$ cat src/rtl/timer_apb_regif_if.sv
// 8-bit APB-style bus bundle between the CPU bus model (master) and the timer
// register file (slave).
interface timer_apb_regif_if;
    logic       psel;
    logic       penable;
    logic       pwrite;
    logic [7:0] paddr;
    logic [7:0] pwdata;
    logic [7:0] prdata;
    logic       pready;
    logic       pslverr;

    modport master (output psel, penable, pwrite, paddr, pwdata,
                    input  prdata, pready, pslverr);
    modport slave  (input  psel, penable, pwrite, paddr, pwdata,
                    output prdata, pready, pslverr);
endinterface

$ cat src/rtl/timer_apb_regif.sv
// Timer register file (TDR 0x00, TCR 0x01, TSR 0x02) behind an APB-style responder
// with WAIT_STATES extra access cycles. Macro TIMER_APB_PSLVERR_EN flags paddr>0x02 with pslverr.
//
// state  | meaning
// IDLE   | no transfer; waiting for psel with penable low
// SETUP  | setup phase seen; expecting psel and penable high
// ACCESS | wait counter running; pready in the cycle it reaches 0
module timer_apb_regif #(
    parameter int         WAIT_STATES = 1,
    parameter logic [7:0] TDR_RST     = 8'h00
) (
    input  logic             sys_clk,
    input  logic             sys_rst,
    timer_apb_regif_if.slave bus,
    output logic [7:0]       tdr_o,
    output logic             load_o,
    output logic             updown_o,
    output logic             en_o,
    output logic [1:0]       cks_o,
    input  logic             ovf_set,
    input  logic             udf_set,
    output logic             ovf_o,
    output logic             udf_o
);
    localparam logic [7:0] TCR_MASK = 8'hB3;
    localparam logic [2:0] WS       = 3'(WAIT_STATES);

    typedef enum logic [1:0] {IDLE, SETUP, ACCESS} state_t;

    state_t     state;
    logic [2:0] wait_cnt;
    logic       ready;
    logic [7:0] tdr;
    logic [7:0] tcr;
    logic       ovf;
    logic       udf;

    logic       addr_ok;
    logic       wr_commit;
    logic       tsr_clr_ovf;
    logic       tsr_clr_udf;
    logic [7:0] rdata;

    assign addr_ok     = (bus.paddr <= 8'h02);
    assign wr_commit   = ready && bus.pwrite && addr_ok;
    assign tsr_clr_ovf = wr_commit && (bus.paddr == 8'h02) && bus.pwdata[0];
    assign tsr_clr_udf = wr_commit && (bus.paddr == 8'h02) && bus.pwdata[1];

    // pready is registered, so it is decided one edge ahead of the cycle the counter hits 0.
    always_ff @(posedge sys_clk) begin
        if (sys_rst) begin
            state    <= IDLE;
            wait_cnt <= 3'd0;
            ready    <= 1'b0;
        end else begin
            case (state)
                IDLE: begin
                    ready <= 1'b0;
                    if (bus.psel && !bus.penable)
                        state <= SETUP;
                end
                SETUP: begin
                    if (bus.psel && bus.penable) begin
                        state    <= ACCESS;
                        wait_cnt <= WS;
                        ready    <= (WS == 3'd0);
                    end else begin
                        state <= IDLE;
                        ready <= 1'b0;
                    end
                end
                ACCESS: begin
                    if (wait_cnt == 3'd0) begin
                        ready <= 1'b0;
                        state <= (bus.psel && !bus.penable) ? SETUP : IDLE;
                    end else if (!bus.psel) begin
                        state    <= IDLE;
                        wait_cnt <= 3'd0;
                        ready    <= 1'b0;
                    end else begin
                        wait_cnt <= wait_cnt - 3'd1;
                        ready    <= (wait_cnt == 3'd1);
                    end
                end
                default: begin
                    state <= IDLE;
                    ready <= 1'b0;
                end
            endcase
        end
    end

    // Event set wins over a same-cycle W1C clear.
    always_ff @(posedge sys_clk) begin
        if (sys_rst) begin
            tdr <= TDR_RST;
            tcr <= 8'h00;
            ovf <= 1'b0;
            udf <= 1'b0;
        end else begin
            if (wr_commit && (bus.paddr == 8'h00))
                tdr <= bus.pwdata;
            if (wr_commit && (bus.paddr == 8'h01))
                tcr <= bus.pwdata & TCR_MASK;
            ovf <= ovf_set || (ovf && !tsr_clr_ovf);
            udf <= udf_set || (udf && !tsr_clr_udf);
        end
    end

    // TSR read includes an event arriving in the pready cycle itself.
    always_comb begin
        rdata = 8'h00;
        case (bus.paddr)
            8'h00:   rdata = tdr;
            8'h01:   rdata = tcr;
            8'h02:   rdata = {6'b000000, udf || udf_set, ovf || ovf_set};
            default: rdata = 8'h00;
        endcase
    end

    assign bus.prdata = ready ? rdata : 8'h00;
    assign bus.pready = ready;
`ifdef TIMER_APB_PSLVERR_EN
    assign bus.pslverr = ready && !addr_ok;
`else
    assign bus.pslverr = 1'b0;
`endif

    assign tdr_o    = tdr;
    assign load_o   = tcr[7];
    assign updown_o = tcr[5];
    assign en_o     = tcr[4];
    assign cks_o    = tcr[1:0];
    assign ovf_o    = ovf;
    assign udf_o    = udf;
endmodule

$ cat src/flat_wrapper.sv
// flat-port wrapper written by rule: the top's interface ports become plain ports
module timer_apb_regif_flat 
#(
    parameter int         WAIT_STATES = 1,
    parameter logic [7:0] TDR_RST     = 8'h00
)
  (sys_clk, sys_rst, tdr_o, load_o, updown_o, en_o, cks_o, ovf_set, udf_set, ovf_o, udf_o, bus_psel, bus_penable, bus_pwrite, bus_paddr, bus_pwdata, bus_prdata, bus_pready, bus_pslverr);
  timer_apb_regif_if bus_i ();
  input  logic sys_clk;
  input  logic sys_rst;
  output logic [7:0] tdr_o;
  output logic load_o;
  output logic updown_o;
  output logic en_o;
  output logic [1:0] cks_o;
  input  logic ovf_set;
  input  logic udf_set;
  output logic ovf_o;
  output logic udf_o;
  input wire logic [$bits(bus_i.psel)-1:0] bus_psel;
  input wire logic [$bits(bus_i.penable)-1:0] bus_penable;
  input wire logic [$bits(bus_i.pwrite)-1:0] bus_pwrite;
  input wire logic [$bits(bus_i.paddr)-1:0] bus_paddr;
  input wire logic [$bits(bus_i.pwdata)-1:0] bus_pwdata;
  output wire logic [$bits(bus_i.prdata)-1:0] bus_prdata;
  output wire logic [$bits(bus_i.pready)-1:0] bus_pready;
  output wire logic [$bits(bus_i.pslverr)-1:0] bus_pslverr;
  assign bus_i.psel = bus_psel;
  assign bus_i.penable = bus_penable;
  assign bus_i.pwrite = bus_pwrite;
  assign bus_i.paddr = bus_paddr;
  assign bus_i.pwdata = bus_pwdata;
  assign bus_prdata = bus_i.prdata;
  assign bus_pready = bus_i.pready;
  assign bus_pslverr = bus_i.pslverr;
  timer_apb_regif #(.WAIT_STATES(WAIT_STATES), .TDR_RST(TDR_RST)) u_core (.sys_clk(sys_clk), .sys_rst(sys_rst), .bus(bus_i), .tdr_o(tdr_o), .load_o(load_o), .updown_o(updown_o), .en_o(en_o), .cks_o(cks_o), .ovf_set(ovf_set), .udf_set(udf_set), .ovf_o(ovf_o), .udf_o(udf_o));
endmodule
$ cat config.mk
export PLATFORM = ihp-sg13g2
export DESIGN_NAME = timer_apb_regif_flat
export DESIGN_NICKNAME = d
export VERILOG_FILES = /design/src/rtl/timer_apb_regif_if.sv /design/src/rtl/timer_apb_regif.sv /design/src/flat_wrapper.sv
export SDC_FILE = /design/constraint.sdc
export NUM_CORES = 1
export LEC_CHECK = 0
export ABC_AREA = 1
export BUFFER_PORTS_ARGS = -buffer_cell sg13g2_buf_2
export CORE_ASPECT_RATIO = 1.5
export CORE_MARGIN = 17
export CORE_UTILIZATION = 29
export CTS_CLUSTER_SIZE = 6
export DETAILED_ROUTE_END_ITERATION = 7
export PLACE_DENSITY_LB_ADDON = 0.15
export SLEW_MARGIN = 25
export SYNTH_ARGS = -nofsm -noshare
export SYNTH_HDL_FRONTEND = slang
export SYNTH_SLANG_ARGS = --single-unit
$ cat constraint.sdc
create_clock -name sys_clk -period 1.15 [get_ports sys_clk]
set_input_delay 0.23 -clock sys_clk [delete_from_list [all_inputs] [get_ports sys_clk]]
set_output_delay 0.23 -clock sys_clk [all_outputs]
set_load 0.03 [all_outputs]
==> results of run 1 <==
## critical path: cells and delay by family
family / cells / cell delay (ns)
AO/OA/AOI/OAI: 1 / 0.06
buffers and inverters: 2 / 0.21
AND/OR/NAND/NOR: 6 / 0.50
## state kept, by name, summed over array words and instances (netlist names)
register,count
u_core.bus.pready,1
u_core.ovf_o,1
u_core.state,2
u_core.tcr,5
u_core.tdr_o,8
u_core.udf_o,1
u_core.wait_cnt,3
## metrics by stage
step	TNS (ns)	instance area [sq um]	instances	setup slack [ns]	hold slack [ns]
floorplan	0	2450	196	0.0275	0.272
finish	-0.345	3270	273	-0.0744	0.195
detailed placement	-0.255	2940	253	-0.0585	0.287
global placement	-0.222	2940	253	-0.0488	0.284
global route	-0.951	3270	273	-0.141	0.192
CTS	-0.197	3180	275	-0.0591	0.189
## cells in the final DEF (no fill, tap or decap), types with 4 or more instances in the layout
cell      count
nor2_2       16
buf_4         5
nand4_1       9
nand2_1      28
nor2b_1       8
inv_1        23
dfrbpq_1     21
a21oi_1       5
buf_2        47
buf_1        22
nor3_1        5
nor2_1       21
nand3_1       7
o21ai_1       8
nand2_2      11
tiehi        21
inv_2         4
## layer usage
metal   GRT usage [%]  vias up
Metal2           13.4      576
Metal3           7.44       36
Metal4          0.188        0
Metal5              0        -
Metal1              -      744
## worst paths after layout
kind                                        start                               to  slack [ns]  cells after the start
hold reg to reg   u_core.wait_cnt[1]$_SDFFE_PP0P_  u_core.wait_cnt[1]$_SDFFE_PP0P_        0.29                      2
setup / recovery                     bus_paddr[5]                    bus_prdata[7]       -0.07                      9
setup reg to reg     u_core.bus.pready$_SDFF_PP0_     u_core.tdr_o[5]$_SDFFE_PP0P_        0.17                      6
hold / removal                            sys_rst     u_core.state[1]$_SDFFE_PP0P_        0.19                      2
## kinds of logic (layout without fill, tap and decap cells)
| group | Yosys count | in the layout |
|---|---|---|
| AND/OR/NAND/NOR | 111 | 111 |
| AO/OA/AOI/OAI | 14 | 14 |
| flip-flops | 21 | 21 |
| other | 2 | 22 |
| buffers and inverters | 28 | 105 |
## area by class of cell
class	instances	area, sq um	share of cell area, %
tie	22	160	4.89
clock buffer	5	72.6	2.22
sequential	21	1030	31.5
multi-input combinational	125	1130	34.5
clock inverter	3	16.3	0.500
inverter	24	138	4.22
timing repair buffer	73	724	22.2
## power groups by stage
| stage | Combinational, mW | Clock [mW] | Sequential (mW) |
|---|---|---|---|
| final | 0.123 | 0.352 | 1.00 |
| after global routing | 0.139 | 0.397 | 1.00 |
| after CTS | 0.117 | 0.363 | 1.00 |
| after detailed placement | 0.108 | 0 | 1.02 |
| after global placement | 0.107 | 0 | 1.02 |
| after floorplan | 0.0563 | 0 | 1.02 |
## repair_timing
| item | in CTS | in global routing |
|---|---|---|
| setup buffers | 14 | 3 |
| resized for setup | 7 | 16 |
| setup endpoints to repair | 8 | 19 |
| gates cloned | 0 | 0 |
| pin swaps | 2 | 8 |
==> out/metrics.csv, run 1 <==
metric;value;unit
skew final;0.00679;ns
Max-slew headroom;91.7;%
Initial Utilization;30.0;%
Worst EP arrival;0.99;ns
Pwr per Cell Area;453;nW/um^2
clock sink count;21;
mux cell area share after synthesis;0;%
initial antenna violation count;0;
Simple-Gate Fraction of Synth Area;41.3;%
minimum clock period after layout;1.22;ns
Synth Flop Type;dfrbpq_1;
xor and xnor area share after synthesis;0;%
Clock Power Share;23.8;%
Post-Syn Area per Cell;13.1;sq um
total global routing overflow;0;
register area share after synthesis;44.6;%
# port buffers;46;
Yosys Warn Count;1;
Clock transition at path regs;0.04;ns
status;complete, but fails checks;
setup ws final;-0.0744;ns
Post-DRT Antenna Nets;0;
largest stage delay on the critical path;0.15;ns
final-report hold violation count;0;
area leader, netlist;dfrbpq_1;
Design Power;1.48;mW
failing checks;setup timing;
post-DP HPWL;4240;um
cell mode on critical path;nand2_2;
fin nets;295;
combinational power share;8.3;%
Pleak;286;nW
vias in the first global route;1411;
CP Class;input pin to output port;
most common cell in the netlist;nand2_1;
share of Yosys cell area claimed by the top area cell type;44.6;%
P_int;1.22;mW
Post-Route WL;5320;um
max-fanout violation count;0;
Fill cells;511;
Sw Pwr;255;uW
FF+latch count, synth;21;
Setup crit start kind;input pin;
global-route wire length before repair;8530;um
Max Used Layer;Metal4;
Hold WC Path Type;input pin to flip-flop;
via count;1356;
Routed WL per cell;19.5;um
largest family of logic cells by synthesized area;simple AND/OR/NAND/NOR gates;
full die area;15300;sq um
WL Metal2;2960;um
worst skew pair latency;0.20;ns
core footprint;7670;sq um
Num CTS Buffers;5;
clock tree buffer depth;2;
maxcap violations;0;
cells along the critical path;buf_16 -> nor2_2 -> nand2_2 -> nor2_2 -> nand2_2 -> nor2b_2 -> nand2_2 -> o21ai_1 -> buf_2;
Synth top cells by count;nand2_1, nor2_1, dfrbpq_1, inv_1, nor2_2;
die span in x;107;um
clk root buf;buf_4;
H-tree levels;2;
Final period util;106;%
GPL Wtd Cong;0.455;
largest net degree at the start of global routing;9;
final core occ;42.6;%
share of layout cells above drive strength 1;33.0;%
CP required;0.92;ns
CP Capture Type;output port;
CTS tree;built;
number of DRC markers in iteration 0;62;
RSZ-0062 raised after global routing;true;
Tapcells;0;
Sw Ratio;17.2;%
row cnt;28;
DRC Markers;0;
IO Pins;48;
CTS hold repair buffers;0;
Total GRT Usage;5.08;%
worst vdd ir;4.57;mV
Diodes inserted;0;
max-slew violation count;0;
Layout area overhead;41.7;%
top cells by area, synth;dfrbpq_1, nand2_1, nor2_1;
Synth Instances;176;
Compound-Gate Fraction of Synth Area;5.59;%
Die Height;143;um
drt first pass iters;4;
vias per std cell;4.97;
CP Max Fanout;4;
Fmax;0.817;GHz
Worst Max-Slew Pin Slew;0.207;ns
DR WL Metal4;202;um
CP max-delay cell;buf_2;
Synth Cell Area;2300;sq um
WL Metal3;2150;um
post-synth cell types;22;
final setup fails;8;
sequential share of power;67.8;%
(Power assumes the default switching activity.)
==> run 2: changes to the inputs <==
--- a/config.mk
+++ b/config.mk
@@ -13,6 +13,7 @@
 export CTS_CLUSTER_SIZE = 6
 export DETAILED_ROUTE_END_ITERATION = 7
 export PLACE_DENSITY_LB_ADDON = 0.15
+export SKIP_LAST_GASP = 1
 export SLEW_MARGIN = 25
 export SYNTH_ARGS = -nofsm -noshare
 export SYNTH_HDL_FRONTEND = slang
==> out/metrics.csv, run 2 (synthesis gave the netlist of run 1 again) <==
metric;value;unit;change
Diodes inserted;0;;unchanged
Post-Route WL;5340;um;+0.36%
dpl cells;253;;unchanged
Max-slew headroom;91.9;%;+0.18 points
Layout area overhead;41.6;%;
CP required;0.92;ns;about the same
Pwr per Cell Area;454;nW/um^2;+0.37%
clk root buf;buf_4;;
max reg flops;8;;unchanged
setup ws final;-0.0755;ns;-0.00112 ns
total global routing overflow;0;;unchanged
Post-DRT Antenna Nets;0;;unchanged
Pleak;286;nW;-0.16%
R2R cell count;6;;unchanged
vias in the first global route;1410;;-0.071%
row cnt;28;;unchanged
Worst Max-Slew Pin Slew;0.203;ns;-0.00452 ns
fin cells;274;;+0.37%
Num CTS Buffers;5;;unchanged
Setup crit start kind;input pin;;
Hold WC Path Type;input pin to flip-flop;;
full die area;15300;sq um;unchanged
DRC Markers;0;;unchanged
commonest non-fill, non-tap cell in the layout;buf_2;;
Critical Path Source;bus_paddr[5];;
drt first pass iters;4;;unchanged
CP Capture Type;output port;;
maxcap violations;0;;unchanged
largest net degree at the start of global routing;9;;unchanged
Total GRT Usage;5.06;%;-0.014 points
share of layout cells above drive strength 1;31.8;%;-1.2 points
minimum clock period after layout;1.23;ns;+0.00112 ns
R2R setup slack;0.17;ns;about the same
max-slew violation count;0;;unchanged
sequential share of power;67.6;%;-0.2 points
final setup fails;13;;+5
GPL Wtd Cong;0.455;;unchanged
Hold Path End;u_core.state[1]$_SDFFE_PP0P_;;
worst hold start;sys_rst;;
RSZ-0062 raised after global routing;true;;
CTS tree;built;;
final-report hold violation count;0;;unchanged
P_int;1.22;mW;about the same
via count;1346;;-0.74%
Clock transition at path regs;0.04;ns;about the same
initial antenna violation count;0;;unchanged
IO Pins;48;;unchanged
core footprint;7670;sq um;unchanged
Die Height;143;um;unchanged
Worst EP arrival;1.00;ns;about the same
skew final;0.00716;ns;+0.000368 ns
CP Class;input pin to output port;;
vias per std cell;4.91;;-1.1%
hold depth;2;;unchanged
Routed WL per cell;19.5;um;about the same
Sw Ratio;17.5;%;+0.20 points
die span in x;107;um;unchanged
worst vdd ir;4.57;mV;about the same
number of DRC markers in iteration 0;102;;+65%
combinational power share;8.3;%;about the same
post-DP HPWL;4240;um;unchanged
Crit Reg-Reg Endpoint;u_core.tdr_o[4]$_SDFFE_PP0P_;;
Fmax;0.816;GHz;about the same
failing checks;setup timing;;
Sw Pwr;259;uW;+1.4%
fin nets;296;;+0.34%
max-fanout violation count;0;;unchanged
Initial Utilization;30.0;%;unchanged
Tapcells;0;;unchanged
# port buffers;46;;unchanged
CP Max Fanout;4;;unchanged
start of the worst register-to-register path;u_core.bus.pready$_SDFF_PP0_;;
Final period util;107;%;about the same
commonest non-fill, non-tap cells in the layout;buf_2, nand2_1, inv_1, buf_1;;
global-route wire length before repair;8510;um;-0.26%
Design Power;1.48;mW;+0.26%
H-tree levels;2;;unchanged
clock tree buffer depth;2;;unchanged
status;complete, but fails checks;;
worst skew pair latency;0.20;ns;about the same
clock sink count;21;;unchanged
Clock Power Share;24.0;%;+0.2 points
-- run 2: changes by cell type in the layout (fill, tap and decap cells not counted), sizes merged --
cell  change
buf       +1
-- run 2: cell type report --
class / instances / area, sq um
Timing Repair Buffer: 74 / 731
Fill cell: 513 / 4410
Multi-Input combinational cell: 125 / 1120
Tie cell: 22 / 160
Sequential cell: 21 / 1030
Clock inverter: 3 / 16.3
Clock buffer: 5 / 72.6
Inverter: 24 / 138
-- run 2: through the flow --
step                worst slack [ns]  hold slack [ns]  cell area [sq um]  utilization [%]  TNS, ns
global placement             -0.0488            0.284               2940             38.3   -0.222
finish                       -0.0755            0.194               3260             42.5   -0.424
floorplan                     0.0275            0.272               2450                -        0
global route                  -0.141            0.192               3260             42.5    -1.39
CTS                          -0.0591            0.189               3180             41.4   -0.332
detailed placement           -0.0585            0.287               2940             38.3   -0.255
-- run 2: worst max-delay path by stage --
stage	to	slack (ns)	depth (start not counted)
finish	bus_prdata[7]	-0.08	9
global route	bus_prdata[7]	-0.14	9
global placement	bus_prdata[0]	-0.05	10
detailed placement	bus_prdata[0]	-0.06	10
CTS	bus_prdata[0]	-0.06	10
floorplan	bus_prdata[2]	0.03	7
-- run 2: critical path: stages --
cell and delay, ns:
buf_16 0.06, nor2_2 0.06, nand2_2 0.07, nor2_2 0.10, nand2_2 0.07, nor2b_2 0.13
nand2_2 0.07, o21ai_1 0.06, buf_2 0.15
-- run 2: per-layer routing --
layer	part of all wire (%)	track usage (%)	wire length (um)	vias to the layer above
Metal5	0	0	0	-
Metal3	40	7.46	2150	23
Metal4	2.2	0.126	115	0
Metal1	-	-	-	746
Metal2	58	13.3	3080	577
-- run 2: power groups by stage --
stage	combinational, mW	sequential, mW	clock (mW)
floorplan	0.0563	1.02	0
global placement	0.107	1.02	0
detailed placement	0.108	1.02	0
CTS	0.117	1.00	0.363
global route	0.139	1.00	0.397
finish	0.124	1.00	0.356
-- run 2: what timing repair did --
action,4_1_cts,5_1_grt
pin swaps,2,9
setup buffers,14,4
resized for setup,5,14
hold buffers,0,0
endpoints found under the setup margin,8,19
==> run 3: changes to the inputs <==
--- a/config.mk
+++ b/config.mk
@@ -13,6 +13,7 @@
 export CTS_CLUSTER_SIZE = 6
 export DETAILED_ROUTE_END_ITERATION = 7
 export PLACE_DENSITY_LB_ADDON = 0.15
+export SKIP_CTS_REPAIR_TIMING = 1
 export SKIP_LAST_GASP = 1
 export SLEW_MARGIN = 25
 export SYNTH_ARGS = -nofsm -noshare
==> constraint.sdc (replaced) <==
create_clock -name sys_clk -period 1.2 [get_ports sys_clk]
set_input_delay 0.24 -clock sys_clk [delete_from_list [all_inputs] [get_ports sys_clk]]
set_output_delay 0.24 -clock sys_clk [all_outputs]
set_load 0.03 [all_outputs]
==> out/metrics.csv, run 3 (synthesis gave the netlist of run 1 again) <==
metric;value;unit;change
vias per std cell;4.79;;-2.5%
Sw Pwr;236;uW;-8.7%
Tapcells;0;;unchanged
Initial Utilization;30.0;%;unchanged
initial antenna violation count;0;;unchanged
FF/Latch Area;1030;sq um;unchanged
CP Class;input pin to output port;;
GPL Wtd Cong;0.459;;+0.88%
Layout area overhead;37.1;%;
dpl cells;252;;-0.40%
number of DRC markers in iteration 0;52;;-49%
commonest non-fill, non-tap cell in the layout;buf_2;;
CP max-delay cell;nand3_1;;
Crit Reg-Reg Endpoint;u_core.tdr_o[5]$_SDFFE_PP0P_;;
max-fanout violation count;0;;unchanged
Final period util;102;%;
final core occ;41.2;%;-1.3 points
CP required;0.96;ns;+0.04 ns
Post-DRT Antenna Nets;0;;unchanged
largest net degree at the start of global routing;9;;unchanged
maxcap violations;0;;unchanged
DRC Markers;0;;unchanged
Total GRT Usage;4.87;%;-0.19 points
status;complete, but fails checks;;
Fmax;0.819;GHz;
WL Metal2;2990;um;-2.8%
CTS tree;built;;
Num CTS Buffers;5;;unchanged
DR WL Metal4;6;um;-95%
CP Capture Type;output port;;
clock tree buffer depth;2;;unchanged
full die area;15300;sq um;unchanged
worst vdd ir;5.33;mV;+17%
clk root buf;buf_4;;
Pwr per Cell Area;445;nW/um^2;-2.0%
CP Max Fanout;2;;-2
Post-Route WL;5030;um;-5.8%
last element of the critical path;bus_prdata[0];;
final setup fails;6;;-7
start of the worst register-to-register path;u_core.bus.pready$_SDFF_PP0_;;
Diodes inserted;0;;unchanged
WHS;0.209;ns;+0.0150 ns
setup ws final;-0.0217;ns;+0.0538 ns
Max Used Layer;Metal4;;
core footprint;7670;sq um;unchanged
Hold WC Path Type;input pin to flip-flop;;
RSZ-0062 raised after global routing;true;;
total global routing overflow;0;;unchanged
H-tree levels;2;;unchanged
combinational power share;8.1;%;-0.2 points
cells along the critical path;buf_2 -> nor2_2 -> nand3_1 -> nor2_2 -> buf_1 -> nand2_1 -> nand2_1 -> nor2b_1 -> nor2b_1 -> buf_2;;
Sw Ratio;16.8;%;-0.67 points
Setup crit start kind;input pin;;
Fill cells;527;;+2.7%
R2R setup slack;0.21;ns;+0.04 ns
die span in x;107;um;unchanged
minimum clock period after layout;1.22;ns;
post-DP HPWL;4100;um;-3.2%
# port buffers;46;;unchanged
failing checks;setup timing;;
worst hold start;sys_rst;;
sequential share of power;68.3;%;+0.7 points
P_int;1.17;mW;-4.3%
via count;1260;;-6.4%
Critical Path Source;bus_paddr[2];;
largest stage delay on the critical path;0.12;ns;-0.03 ns
vias in the first global route;1355;;-3.9%
clock sink count;21;;unchanged
skew final;0.00558;ns;-0.00158 ns
max-slew violation count;0;;unchanged
row cnt;28;;unchanged
Worst EP arrival;0.98;ns;-0.02 ns
R2R cell count;6;;unchanged
fin cells;263;;-4.0%
total negative slack;-0.0671;ns;+0.357 ns
Pleak;289;nW;+1.2%
multi-input combinational cell area;1090;sq um;-2.0%
drt first pass iters;4;;unchanged
share of layout cells above drive strength 1;29.3;%;-2.5 points
Worst Max-Slew Pin Slew;0.201;ns;-0.00216 ns
max reg flops;8;;unchanged
final-report hold violation count;0;;unchanged
Clock transition at path regs;0.04;ns;about the same
fin nets;285;;-3.7%
WL Metal3;2030;um;-5.5%
Clock Power Share;23.5;%;-0.5 points
IO Pins;48;;unchanged
Max-slew headroom;92.0;%;about the same
Routed WL per cell;19.1;um;-1.9%
global-route wire length before repair;8100;um;-4.8%
commonest non-fill, non-tap cells in the layout;buf_2, nand2_1, inv_1, nor2_1;;
worst skew pair latency;0.19;ns;about the same
Die Height;143;um;unchanged
Design Power;1.41;mW;-5.1%
==> run 3: cell count changes in the layout (fill, tap and decap cells not counted), sizes merged <==
cell / previous run / this run
buf: 79 / 68
==> run 3: cell type report <==
cell class	count	share of cell area, %
sequential	21	32.6
inverter	24	4.37
timing repair buffer	63	20.6
clock buffer	5	2.30
multi-input combinational	125	34.6
tie	22	5.05
clock inverter	3	0.517
==> run 3: worst min path at each step <==
stage                                      endpoint  slack [ns]  depth (start not counted)
finish                 u_core.state[1]$_SDFFE_PP0P_        0.21                          2
global route           u_core.state[1]$_SDFFE_PP0P_        0.20                          2
CTS                    u_core.state[1]$_SDFFE_PP0P_        0.20                          2
detailed placement  u_core.wait_cnt[1]$_SDFFE_PP0P_        0.29                          2
global placement    u_core.wait_cnt[1]$_SDFFE_PP0P_        0.29                          2
floorplan           u_core.wait_cnt[1]$_SDFFE_PP0P_        0.27                          2
==> run 3: metal layers <==
metal,vias up,track usage [%]
Metal1,720,-
Metal2,536,12.9
Metal3,4,7.24
Metal4,0,0
Metal5,-,0
==> run 3: power by group through the flow <==
stage	clock, mW	combinational [mW]	sequential, mW
2_1_floorplan	0	0.0539	0.976
3_5_place_dp	0	0.102	0.974
3_3_place_gp	0	0.102	0.973
6_report	0.331	0.114	0.961
4_1_cts	0.348	0.102	0.960
5_1_grt	0.377	0.128	0.960
==> run 3: critical path: cells and delay by family <==
kind / cells / cell delay (ns)
and+or+nand+nor: 7 / 0.46
buffers and inverters: 3 / 0.27
==> run 3: stage by stage <==
stage	setup slack [ns]	cell area (sq um)
2_1_floorplan	0.0290	2450
3_3_place_gp	-0.0596	2920
3_5_place_dp	-0.0438	2920
4_1_cts	-0.0493	3010
5_1_grt	-0.120	3160
6_report	-0.0217	3160
